### src/rtl/mfm_read.sv
// mfm_read: recovers MFM bit cells from the drive read pulses, locks byte
// alignment on the missing-clock A1 mark and writes decoded bytes (LSB-first)
// with a mark flag into the decode FIFO.
module mfm_read #(
   parameter int unsigned BIT_RATE_DIVISOR = 24,
   parameter logic [15:0] MARK_PATTERN     = 16'h4891
) (
   input  logic       clk,
   input  logic       reset,
   input  logic       read_enable,
   input  logic       read_data_l,
   input  logic       decode_fifo_full,
   output logic [7:0] decode_fifo_wr_data,
   output logic       decode_fifo_wr_mark,
   output logic       decode_fifo_we,
   output logic       in_sync,
   output logic       overrun
);

   localparam int unsigned CW         = $clog2(BIT_RATE_DIVISOR);
   localparam logic [CW-1:0] CNT_FULL = CW'(BIT_RATE_DIVISOR - 1);
   localparam logic [CW-1:0] CNT_HALF = CW'(BIT_RATE_DIVISOR / 2 - 1);
   localparam logic [2:0] LOSS_RUN    = 3'd4;
   localparam logic [7:0] MARK_BYTE   = 8'hA1;

   typedef enum logic {HUNT, SYNC} state_t;

   state_t        state;
   logic [2:0]    sync_q;
   logic          re_q;
   logic [CW-1:0] cnt;
   logic          pulse_seen;
   logic [15:0]   sr;
   logic [2:0]    zero_run;
   logic          data_cell;
   logic [2:0]    bit_cnt;
   logic [7:0]    byte_q;

   logic          pulse;
   logic          cell_close;
   logic [15:0]   sr_next;
   logic [2:0]    zero_next;
   logic          mark_hit;
   logic          sync_lost;
   logic [7:0]    byte_next;
   logic          wr_req;
   logic [7:0]    wr_byte;
   logic          wr_mark;

   // Cell-close decode: next shift-register image, zero run and pending write
   always_comb begin
      pulse      = sync_q[2] & ~sync_q[1];
      cell_close = (cnt == '0);
      sr_next    = {sr[14:0], pulse_seen};
      zero_next  = pulse_seen ? 3'd0 : ((zero_run == LOSS_RUN) ? LOSS_RUN : zero_run + 3'd1);
      mark_hit   = cell_close && (sr_next == MARK_PATTERN);
      sync_lost  = (zero_next >= LOSS_RUN);
      byte_next  = {pulse_seen, byte_q[7:1]};
      wr_req     = 1'b0;
      wr_byte    = byte_next;
      wr_mark    = 1'b0;
      if (read_enable && cell_close) begin
         if (mark_hit) begin
            wr_req  = 1'b1;
            wr_byte = MARK_BYTE;
            wr_mark = 1'b1;
         end else if (state == SYNC && !sync_lost && data_cell && bit_cnt == 3'd7) begin
            wr_req  = 1'b1;
         end
      end
   end

   // Synchronizer, cell window, alignment FSM and registered FIFO write port
   always_ff @(posedge clk) begin
      if (reset) begin
         state               <= HUNT;
         sync_q              <= 3'b111;
         re_q                <= 1'b0;
         cnt                 <= CNT_FULL;
         pulse_seen          <= 1'b0;
         sr                  <= '0;
         zero_run            <= '0;
         data_cell           <= 1'b0;
         bit_cnt             <= '0;
         byte_q              <= '0;
         decode_fifo_wr_data <= '0;
         decode_fifo_wr_mark <= 1'b0;
         decode_fifo_we      <= 1'b0;
         in_sync             <= 1'b0;
         overrun             <= 1'b0;
      end else begin
         sync_q         <= {sync_q[1:0], read_data_l};
         re_q           <= read_enable;
         decode_fifo_we <= 1'b0;
         if (!read_enable) begin
            state      <= HUNT;
            cnt        <= CNT_FULL;
            pulse_seen <= 1'b0;
            sr         <= '0;
            zero_run   <= '0;
            data_cell  <= 1'b0;
            bit_cnt    <= '0;
            in_sync    <= 1'b0;
            if (re_q) overrun <= 1'b0;
         end else begin
            // a pulse re-centres the window; otherwise count down to the close
            if (pulse) begin
               pulse_seen <= 1'b1;
               cnt        <= CNT_HALF;
            end else if (cell_close) begin
               pulse_seen <= 1'b0;
               cnt        <= CNT_FULL;
            end else begin
               cnt <= cnt - CW'(1);
            end

            if (cell_close) begin
               sr       <= sr_next;
               zero_run <= zero_next;
               if (mark_hit) begin
                  state     <= SYNC;
                  in_sync   <= 1'b1;
                  data_cell <= 1'b0;
                  bit_cnt   <= '0;
               end else if (state == SYNC) begin
                  if (sync_lost) begin
                     state   <= HUNT;
                     in_sync <= 1'b0;
                  end else begin
                     data_cell <= ~data_cell;
                     if (data_cell) begin
                        byte_q  <= byte_next;
                        bit_cnt <= bit_cnt + 3'd1;
                     end
                  end
               end
            end

            if (wr_req) begin
               if (decode_fifo_full) begin
                  overrun <= 1'b1;
               end else begin
                  decode_fifo_we      <= 1'b1;
                  decode_fifo_wr_data <= wr_byte;
                  decode_fifo_wr_mark <= wr_mark;
               end
            end
         end
      end
   end

endmodule

### config.mk
export PLATFORM = asap7
export DESIGN_NAME = mfm_read
export DESIGN_NICKNAME = d
export VERILOG_FILES = /design/src/rtl/mfm_read.sv
export SDC_FILE = /design/constraint.sdc
export NUM_CORES = 1
export LEC_CHECK = 0
export ABC_CLOCK_PERIOD_IN_PS = 370
export BUFFER_PORTS_ARGS = -buffer_cell BUFx4_ASAP7_75t_R
export CORE_ASPECT_RATIO = 1.5
export CORE_MARGIN = 1.2
export CORE_UTILIZATION = 60
export CORNER = TC
export CTS_BUF_LIST = BUFx4_ASAP7_75t_R BUFx8_ASAP7_75t_R
export DETAILED_ROUTE_END_ITERATION = 16
export PLACE_DENSITY = 0.86
export SYNTH_ARGS = -nofsm -noshare
export SYNTH_HDL_FRONTEND = slang
export SYNTH_SLANG_ARGS = --single-unit
export TNS_END_PERCENT = 100
### constraint.sdc
# times in ps, capacitances in fF
create_clock -name clk -period 370 [get_ports clk]
set_input_delay 74 -clock clk [delete_from_list [all_inputs] [get_ports clk]]
set_output_delay 74 -clock clk [all_outputs]
set_load 2 [all_outputs]
==> impl_results.md, run 1 <==
- Status: finished clean
- Hold crit path type: input pin to flip-flop
- Worst-Margin Slew: just over 70 ps
- Area growth syn-to-layout: 10.9%
- Post-synthesis adder-cell area fraction: 0%
- Core area: 53.9 sq um
- # Max-Cap Violations: 0
- Mapped Avg Cell Area: ~0.14 sq um
- Rel. slew slack: 77.6%
- # DRC: 0
- Unrepaired setup endpoints after global routing: no
- Post-synthesis simple-gate area fraction: about 26%
- Worst Path Buf+Inv: 0
- Crit Path Category: flip-flop to flip-flop
- Clock buffer count from CTS: 5
- Worst path arrival time: 375 ps
- Die H: roughly 12 um
- PortBufs: 16
- I/O pin count: 17
- Post-synthesis compound-gate area fraction: slightly above 20%
- # rows: 33
- Comb power frac: between 3 and 4%
- Die extent in x: 8.51 um
- Routed via count: between 2000 and 2500
- Wirelength per Cell: 1.58 um
- Root Driver: BUFx4
- Pwr/cell area: between 6000 and 7000 nW/um^2
- Internal: a little under 0.0002 W
- Hold_buf cts: 0
- Starting Density: 62.4%
- LEAKAGE: 35.7 nW
- Storage cell area: about 15 sq um
- Final min period: ~320 ps
- Critical path fanouts, max: 19
- Worst-Skew Late Latency: a little under 60 ps
- Critical Path Max Stage Delay: between 70 and 80 ps
- Drt via density: 6.40
- CTS resizes: 0
- Clock power frac: 31.7%
- Fill cell count: around 280
- Flop pwr share: about 65%
- Synth warn: 1
- Cell taking the most area after synthesis: DFFHQNx1
- Psw: between 0.00005 and 0.00006 W
- XOR/XNOR share of the synthesized area: roughly 1.4%
- Vias in the first global route: just over 2000
- Global placement routability congestion: just under 0.5
- Total gr overflow: 0
- Cells after DPL: around 320
- Clk buf depth: 2
- Hold Fails Final Rpt: 0
- Post CTS Setup Buffer Count: 0
- DP Wirelength: approximately 400 um
- # diodes: 0
- Clock sinks: between 50 and 60
- Top Family by Delay on Critical Path: simple AND/OR/NAND/NOR gates
- CP Launch Point: cnt[0]
- Post-route non-filler standard cell count: 331
- FF+latch count, synth: 52
- Seq/Total Area, Yosys: approximately 45%
- F_max: 3140 MHz
- Total track usage: 6.92%
- Sw frac: a little under a quarter
- Setup violators final: 0
- Die area: around 99 sq um
- Share of cells above drive strength 1: approximately 32%
- Initial DRC count: 43
- Clk slew on worst S/H paths: slightly below 30 ps
- Largest family of logic cells by synthesized area: simple AND/OR/NAND/NOR gates
- CP Launch Type: flip-flop
- H-Tree Depth: 2
- Tcrit/Tclk final: a little under nine tenths
- Kind of end point of the critical path: flip-flop
- FF-to-FF Start: cnt[0]
- Unique cell type count in the Yosys netlist: 32
- Final Slew Violations: 0
- Ranking of synthesized cells by area: DFFHQNx1, OA211x2, NAND2x1
- Clock skew: between 4 and 5 ps
- Flop-to-flop setup slack: about 52 ps
- Routed WL: ~520 um
- Crit-path slowest cell: DFFHQNx1
- Post-synth ARST share: 0%
- CP cell instances: AND4x2 > AND2x4 > AND4x2 > AOI21x1 > OA211x2
- VDD IR max: a little under 2000 uV
- Cell mode on critical path: AND4x2
- Required time of the critical path: 427 ps
- CTS tree: done
- DR pass1 iterations: 3
- Synth top area share: 45.1%
- Synthesized instance count: 249
- Area of the multi-input gates: between 15 and 20 sq um
- Detail Route Antenna Nets: 0
- Top_reg_cell synth: DFFHQNx1
- Net Count, Synth: about 250
- Nets: between 200 and 300
- Synthesized area: 33.7 sq um
- Min-delay src: read_data_l
- Setup TNS: 0 ps
- Global-route wire length before repair: approximately 890 um
- Largest net degree at the start of global routing: 26
## cell type report
type | instances | share of cell area (%)
clock inverter | 3 | 0.586
tap | 66 | 5.16
timing repair buffer | 19 | 5.08
clock buffer | 5 | 1.37
sequential | 52 | 40.6
inverter | 33 | 3.87
multi-input combinational | 153 | 43.3
## cell usage in the layout, fill, tap and decap left out
cell      synthesis  layout
XOR2x2            2       2
AND3x1            7       7
OR4x1             4       4
NOR2x2            1       1
AND2x4            1       1
OR2x2             8       8
BUFx3             1       3
AOI221x1          2       2
DFFHQNx1         52      52
NOR2x1           11      11
NAND3x1           1       1
INVx3             0       3
OR5x1             4       4
AND5x1            3       3
XNOR2x2           1       1
NAND2x1          20      20
AO21x1           10      10
AND4x1            4       4
AND2x2           14      14
OA211x2          17      17
BUFx4             0      21
AO21x2            5       5
OA21x2            7       7
AO32x1            1       1
OR3x1             9       9
AOI21x1           2       2
AOI211x1          5       5
AO211x2           1       1
INVx1            33      33
NOR3x1            2       2
AND4x2            2       2
OAI21x1           9       9
## synth_stat cells, types with 3 or more instances
cell and count:
AO21x2 5, OR2x2 8, AND5x1 3, OR4x1 4, OR3x1 9, OAI21x1 9
BUFx2 9, NAND2x1 20, INVx1 33, AOI211x1 5, OR5x1 4, AND2x2 14
AND4x1 4, DFFHQNx1 52, OA211x2 17, AND3x1 7, AO21x1 10, OA21x2 7
NOR2x1 11
## layer usage
metal / global-route usage, % / routed length (um)
M2: 13.6 / 193
M6: 0 / 0
M5: 2.41 / 13
M7: 0 / 0
M3: 15.3 / 286
M4: 1.96 / 29
## worst reg2reg max path, stage delays in order, from the launching register on
cell	delay, ps
DFFHQNx1	73
AND4x2	54
AND2x4	39
AND4x2	64
AOI21x1	42
OA211x2	44
## stage by stage
stage	power, W	util, %	area [sq um]	worst slack (ps)	hold WS, ps
after global routing	0.000263	69.2	37.3	41.7	38.1
after floorplan	0.000181	-	33.7	96.1	45.7
after detailed placement	0.000183	67.9	36.6	55.6	47.8
final	0.000257	69.2	37.3	51.8	40.8
after global placement	0.000183	67.9	36.6	58.4	47.5
after CTS	0.000258	69.2	37.3	52.9	40.6
## path summary, 6_finish.rpt
kind,end,cells past startpoint
hold / removal,sync_q[0],2
hold reg to reg,sync_q[1],1
setup / recovery,decode_fifo_wr_data[7],5
setup reg to reg,decode_fifo_wr_data[7],5
## sequential cells by signal, summed over array words and instances, names as in the netlist
signal	flops
bit_cnt	3
byte_q	7
cnt	5
data_cell	1
decode_fifo_we	1
decode_fifo_wr_data	8
decode_fifo_wr_mark	1
in_sync	1
overrun	1
pulse_seen	1
re_q	1
sr	15
state	1
sync_q	3
zero_run	3
## power groups by stage
stage               Clock (W)  Combinational (W)  Sequential [W]
floorplan                   0         0.00000699        0.000174
global placement            0         0.00000854        0.000174
detailed placement          0         0.00000857        0.000175
CTS                 0.0000820         0.00000857        0.000167
global route        0.0000867         0.00000904        0.000167
finish              0.0000816         0.00000854        0.000167
## cell families (layout without fill, tap and decap cells)
| family | count (synthesis) | after routing |
|---|---|---|
| buffers and inverters | 44 | 60 |
| AOI/OAI and AO/OA | 59 | 59 |
| DFF | 52 | 52 |
| xor gates and xnor gates | 3 | 3 |
| and+or+nand+nor | 91 | 91 |
(Power assumes the default switching activity.)
==> run 2, diff against run 1 <==
--- a/config.mk
+++ b/config.mk
@@ -6,7 +6,7 @@
 export NUM_CORES = 1
 export LEC_CHECK = 0
 export ABC_CLOCK_PERIOD_IN_PS = 370
-export BUFFER_PORTS_ARGS = -buffer_cell BUFx4_ASAP7_75t_R
+export BUFFER_PORTS_ARGS = -buffer_cell BUFx2_ASAP7_75t_R
 export CORE_ASPECT_RATIO = 1.5
 export CORE_MARGIN = 1.2
 export CORE_UTILIZATION = 60
==> impl_results.md, run 2 (synthesized netlist as in run 1, its figures left out) <==
- Status: finished clean
- Routed WL: 530 um (+1.5%)
- Clock sinks: 52 (unchanged)
- Die area: 98.5 sq um (unchanged)
- Starting Density: 62.4% (unchanged)
- Initial DRC count: 61 (+42%)
- R2R depth: 6 (+1)
- # rows: 33 (unchanged)
- Pwr/cell area: 6880 nW/um^2 (-0.26%)
- Crit-path slowest cell: DFFHQNx1
- # DRC: 0 (unchanged)
- CP cell instances: AND4x2 > AND2x4 > AND4x2 > BUFx3 > NOR2x1 > AOI221x1
- Worst hold-check slack: 35.5 ps (-5.33 ps)
- Worst Path Buf+Inv: 1 (+1)
- CTS resizes: 0 (unchanged)
- CP Launch Type: flip-flop
- Crit Path Category: flip-flop to flip-flop
- Root Driver: BUFx4
- Hold crit path type: input pin to flip-flop
- Setup violators final: 0 (unchanged)
- Worst path arrival time: 356 ps (-19 ps)
- Clk buf depth: 2 (unchanged)
- PortBufs: 16 (unchanged)
- Total gr overflow: 0 (unchanged)
- Worst-Margin Slew: 156 ps (+84.7 ps)
- Power after layout: 0.000253 W (-1.7%)
- # Max-Cap Violations: 0 (unchanged)
- DP Wirelength: 404 um (+2.5%)
- Worst-Skew Late Latency: 58 ps (about the same)
- Kind of end point of the critical path: flip-flop
- Unrepaired setup endpoints after global routing: no
- Cell mode on critical path: AND4x2
- Hold_buf cts: 0 (unchanged)
- Hold EP: sync_q[0]
- Clock buffer count from CTS: 5 (unchanged)
- Wirelength per Cell: 1.61 um (+1.8%)
- Global-route wire length before repair: 900 um (+1.2%)
- Min-delay src: read_data_l
- Global placement routability congestion: 0.509 (+4.6%)
- Total track usage: 7.12% (+0.20 points)
- Die extent in x: 8.51 um (unchanged)
- Clk slew on worst S/H paths: 28 ps (-2 ps)
- FF-to-FF Start: cnt[0]
- Max reg flops: 15 (unchanged)
- Nets: 269 (unchanged)
- Detail Route Antenna Nets: 0 (unchanged)
- Vias in the first global route: 2057 (+1.4%)
- Share of cells above drive strength 1: 32.2% (-0.26 points)
- LEAKAGE: 34.3 nW (-4.1%)
- Final Slew Violations: 0 (unchanged)
- Clock skew: 4.55 ps (+0.399 ps)
- Area of the multi-input gates: 16.2 sq um (unchanged)
- Hold Fails Final Rpt: 0 (unchanged)
- Storage cell area: 15.2 sq um (unchanged)
- Biggest regs: sr (15), decode_fifo_wr_data (8), byte_q (7)
- Flop-to-flop setup slack: 58 ps (+6 ps)
- Commonest non-fill, non-tap cell in the layout: DFFHQNx1
- DR pass1 iterations: 3 (unchanged)
- Final min period: 312 ps (-5.87 ps)
- Post CTS Setup Buffer Count: 0 (unchanged)
- I/O pin count: 17 (unchanged)
- Setup TNS: 0 ps (unchanged)
- Routed via count: 2048 (-3.3%)
- Fill cell count: 283 (+0.35%)
- # diodes: 0 (unchanged)
- CP Launch Point: cnt[0]
- Critical path fanouts, max: 19 (unchanged)
- R2r endpoint: decode_fifo_wr_data[5]
- F_max: 3200 MHz (+1.9%)
- Area growth syn-to-layout: 9.27%
- Largest net degree at the start of global routing: 26 (unchanged)
- VDD IR max: 2180 uV (+11%)
- Reg with most FFs: sr
- Core area: 53.9 sq um (unchanged)
- Most frequent cells in the layout: DFFHQNx1, INVx1, NAND2x1, OA211x2, BUFx2
- Required time of the critical path: 413 ps (-13 ps)
- Tcrit/Tclk final: 84.4% (-1.6 points)
- H-Tree Depth: 2 (unchanged)
- CTS tree: done
- Die H: 11.6 um (unchanged)
- Top Family by Delay on Critical Path: simple AND/OR/NAND/NOR gates
- Hold Crit Depth: 2 (unchanged)
- Rel. slew slack: 51.1% (-26 points)
- Drt via density: 6.21 (-3.0%)
- Critical Path Max Stage Delay: 74 ps (about the same)
-- run 2: worst max path at each step --
| stage | endpoint | cells past startpoint |
|---|---|---|
| after detailed placement | decode_fifo_wr_mark | 6 |
| after floorplan | byte_q[1] | 5 |
| after global routing | decode_fifo_wr_data[5] | 6 |
| final | decode_fifo_wr_data[5] | 6 |
| after global placement | decode_fifo_wr_mark | 6 |
| after CTS | decode_fifo_wr_data[5] | 6 |
-- run 2: final cells by class --
type | instances | area share, %
Timing Repair Buffer | 19 | 3.89
Sequential cell | 52 | 41.2
Inverter | 33 | 3.93
Clock buffer | 5 | 1.39
Multi-Input combinational cell | 153 | 43.9
Clock inverter | 2 | 0.397
Tap cell | 66 | 5.23
-- run 2: worst reg2reg max path, delay by kind of cell, from the launching register on --
family,cells,stage delay (ps)
simple gates,4,170
flops,1,74
buf+inv,1,35
compound gates,1,20
-- run 2: stage by stage --
step	utilization [%]	area (sq um)	setup slack, ps	std cells
2_1_floorplan	-	33.7	96.1	249
3_3_place_gp	67.0	36.1	52.4	323
3_5_place_dp	67.0	36.1	48.6	323
4_1_cts	68.2	36.8	58.6	330
5_1_grt	68.2	36.8	47.6	330
6_report	68.2	36.8	57.7	330
-- run 2: where the power goes --
part	leakage (nW)	internal (W)	total [W]	switching [W]
clock	0.750	0.0000268	0.0000776	0.0000508
combinational	22.1	0.00000292	0.00000816	0.00000522
sequential	11.4	0.000166	0.000167	0.00000106
total	34.3	0.000196	0.000253	0.0000571
-- run 2: layer usage --
metal / routed length (um) / GRT usage [%] / vias up
M1: - / - / 879
M2: 190 / 14.1 / 1105
M3: 301 / 15.8 / 54
M4: 24 / 2.04 / 10
M5: 14 / 2.28 / 0
M6: 0 / 0 / 0
M7: 0 / 0 / -
==> run 3, diff against run 2 <==
--- a/config.mk
+++ b/config.mk
@@ -5,7 +5,8 @@
 export SDC_FILE = /design/constraint.sdc
 export NUM_CORES = 1
 export LEC_CHECK = 0
-export ABC_CLOCK_PERIOD_IN_PS = 370
+export ABC_AREA = 1
+export ABC_CLOCK_PERIOD_IN_PS = 290
 export BUFFER_PORTS_ARGS = -buffer_cell BUFx2_ASAP7_75t_R
 export CORE_ASPECT_RATIO = 1.5
 export CORE_MARGIN = 1.2
@@ -13,7 +14,7 @@
 export CORNER = TC
 export CTS_BUF_LIST = BUFx4_ASAP7_75t_R BUFx8_ASAP7_75t_R
 export DETAILED_ROUTE_END_ITERATION = 16
-export PLACE_DENSITY = 0.86
+export PLACE_DENSITY = 0.85
 export SYNTH_ARGS = -nofsm -noshare
 export SYNTH_HDL_FRONTEND = slang
 export SYNTH_SLANG_ARGS = --single-unit
==> constraint.sdc (replaced) <==
# times in ps, capacitances in fF
create_clock -name clk -period 290 [get_ports clk]
set_input_delay 58 -clock clk [delete_from_list [all_inputs] [get_ports clk]]
set_output_delay 58 -clock clk [all_outputs]
set_load 2 [all_outputs]
==> impl_results.md, run 3 <==
- Status: finished clean
- # Max-Cap Violations: 0 (unchanged)
- # diodes: 0 (unchanged)
- Final Slew Violations: 0 (unchanged)
- M4 WL: 24 um (unchanged)
- Post-synth ARST share: 0% (unchanged)
- F_max: 3490 MHz (+9.1%)
- Root Driver: BUFx4
- FF+latch count, synth: 52 (unchanged)
- Max reg flops: 15 (unchanged)
- Die H: 12.6 um (+8.9%)
- H-Tree Depth: 2 (unchanged)
- Clock buffer count from CTS: 5 (unchanged)
- DR pass1 iterations: 2 (-1)
- Rel. slew slack: 72.6% (+22 points)
- Psw: 0.0000816 W (+43%)
- R2R depth: 9 (+3)
- Hold Fails Final Rpt: 0 (unchanged)
- Seq/Total Area, Yosys: 36.4% (-8.7 points)
- Core area: 67.4 sq um (+25%)
- PortBufs: 16 (unchanged)
- DRT M2 WL: 219 um (+15%)
- Starting Density: 61.8% (-0.67 points)
- Total gr overflow: 0 (unchanged)
- Nets: 386 (+43%)
- Drt via density: 5.81 (-6.4%)
- Vias in the first global route: 2594 (+26%)
- Clock skew: 4.21 ps (-0.338 ps)
- FF-to-FF Start: cnt[1]
- CTS tree: done
- R2r endpoint: decode_fifo_wr_data[2]
- Mapped Avg Cell Area: 0.123 sq um (-9.1%)
- Synthesized area: 41.7 sq um (+24%)
- Clock sinks: 52 (unchanged)
- Pre-CTS setup slack: 1.57 ps (-47.1 ps)
- I/O pin count: 17 (unchanged)
- Flop-to-flop setup slack: 4 ps (-54 ps)
- Top_reg_cell synth: DFFHQNx1
- Clock power frac: 32.7% (+2.0 points)
- Net Count, Synth: 344 (+35%)
- Critical path fanouts, max: 6 (-13)
- Clk buf depth: 2 (unchanged)
- Sw frac: 24.0% (+1.4 points)
- Total track usage: 7.35% (+0.24 points)
- Largest net degree at the start of global routing: 22 (-15%)
- Largest family of logic cells by synthesized area: simple AND/OR/NAND/NOR gates
- Most frequent cells in the layout: INVx1, NOR2x1, DFFHQNx1, NAND2x1
- Flop pwr share: 62.6% (-3.5 points)
- XOR/XNOR share of the synthesized area: 0.770% (-0.66 points)
- Comb power frac: 4.7% (+1.5 points)
- M3 WL: 394 um (+31%)
- CP Launch Type: flip-flop
- # DRC: 0 (unchanged)
- Tcrit/Tclk final: 98.7% (+14 points)
- Final min period: 286 ps (-26.1 ps)
- Area growth syn-to-layout: 14.6%
- Unrepaired setup endpoints after global routing: yes
- Post-synthesis adder-cell area fraction: 0% (unchanged)
- Synth top area share: 36.4% (-8.7 points)
- Worst hold-check slack: 13.8 ps (-21.7 ps)
- Min-delay src: reset
- Post-Place Cell Area: 46.3 sq um (+28%)
- Synth warn: 1 (unchanged)
- Hold EP: decode_fifo_we
- Pwr/cell area: 7140 nW/um^2 (+3.7%)
- Hold crit path type: input pin to flip-flop
- Clk slew on worst S/H paths: 30 ps (+3 ps)
- DP Wirelength: 528 um (+31%)
- Area of the multi-input gates: 23.2 sq um (+43%)
- LEAKAGE: 46.1 nW (+35%)
- Worst-Margin Slew: 87.6 ps (-68.9 ps)
- Post-synthesis compound-gate area fraction: 22.8% (+2.0 points)
- Fill cell count: 367 (+30%)
- Hold_buf cts: 0 (unchanged)
- VDD IR max: 2570 uV (+18%)
- Internal: 0.000259 W (+32%)
- Count leader, synth: INVx1
- Share of cells above drive strength 1: 29.6% (-2.6 points)
- Initial DRC count: 15 (-75%)
- Biggest regs: sr (15), decode_fifo_wr_data (8), byte_q (7)
- Worst path arrival time: 334 ps (-22 ps)
- Setup violators final: 0 (unchanged)
- Synthesized instance count: 339 (+36%)
- Final setup margin: 3.77 ps (-53.9 ps)
- Ranking of synthesized cells by area: DFFHQNx1, NOR2x1, NAND2x1
- # rows: 37 (+12%)
- Routed WL: 650 um (+23%)
- Synth cell count leaders: INVx1, DFFHQNx1, NOR2x1, NAND2x1, OAI21x1
- Unique cell type count in the Yosys netlist: 28 (-13%)
- Hold Crit Depth: 2 (unchanged)
- Post-synthesis simple-gate area fraction: 32.1% (+6.3 points)
- Required time of the critical path: 338 ps (-76 ps)
- Reg with most FFs: sr
- Cell taking the most area after synthesis: DFFHQNx1
- Worst-Skew Late Latency: 59 ps (about the same)
- Storage cell area: 15.2 sq um (unchanged)
- Detail Route Antenna Nets: 0 (unchanged)
- Commonest non-fill, non-tap cell in the layout: INVx1
- Crit Path Category: flip-flop to flip-flop
- Die area: 116 sq um (+18%)
- Kind of end point of the critical path: flip-flop
- Global-route wire length before repair: 1.12 mm (+25%)
- Die extent in x: 9.20 um (+8.1%)
- Wirelength per Cell: 1.43 um (-11%)
- Global placement routability congestion: 0.498 (-2.2%)
- Final Instance Area: 47.7 sq um (+30%)
- Routed via count: 2650 (+29%)
[run 3: per-stage QoR]
stage	TNS [ps]	util, %	std cells	total power (W)
finish	0	70.8	456	0.000341
global route	-24.6	70.8	456	0.000349
CTS	0	69.8	450	0.000342
detailed placement	0	68.6	442	0.000238
global placement	0	68.6	442	0.000238
floorplan	-8.47	-	339	0.000235
[run 3: final cells by class]
| type | count | share of cell area (%) |
|---|---|---|
| Inverter | 58 | 5.38 |
| Tap cell | 74 | 4.52 |
| Timing Repair Buffer | 45 | 8.12 |
| Multi-Input combinational cell | 219 | 48.5 |
| Clock inverter | 2 | 0.397 |
| Clock buffer | 6 | 1.28 |
| Sequential cell | 52 | 31.8 |
[run 3: power groups by stage]
stage          Clock, W  Combinational, W  Sequential [W]
2_1_floorplan         0         0.0000127        0.000222
4_1_cts        0.000113         0.0000159        0.000213
5_1_grt        0.000119         0.0000168        0.000213
3_5_place_dp          0         0.0000158        0.000223
6_report       0.000111         0.0000160        0.000213
3_3_place_gp          0         0.0000157        0.000223
[run 3: timing repair]
action / in CTS / in global routing
resized for setup: 0 / 4
hold endpoints to repair: 0 / 0
setup endpoints to repair: 0 / 16
setup buffers: 0 / 6
[run 3: logic make-up (layout without fill, tap and decap cells)]
logic type / Yosys count / in the layout
AOI/OAI and AO/OA: 85 / 85
xor gates and xnor gates: 2 / 2
buffers and inverters: 68 / 111
DFF: 52 / 52
and+or+nand+nor: 132 / 132
[run 3: critical path: stages (launching register included)]
cell and delay (ps):
DFFHQNx1 70, NAND3x2 32, NOR2x2 22, NAND2x2 27
NOR2x2 19, NAND2x2 18, INVx2 10, OAI21x1 33
NOR2x1 30, NOR2x2 12
[run 3: per-layer routing]
layer	GRT usage [%]	up-vias	share of wire [%]
M7	0	-	0
M6	0	0	0
M5	2.04	0	1.8
M4	1.59	10	3.7
M3	18.1	69	61
M2	13.2	1432	34
M1	-	1139	-
[run 3: how the worst max path moves through the flow]
stage / start / end / slack (ps)
after floorplan: cnt[0] / decode_fifo_wr_data[1] / -2
after global placement: cnt[1] / byte_q[5] / 6
after detailed placement: cnt[1] / decode_fifo_wr_data[2] / 2
after CTS: cnt[1] / byte_q[3] / 2
after global routing: cnt[1] / decode_fifo_wr_data[2] / -7
final: cnt[1] / decode_fifo_wr_data[2] / 4
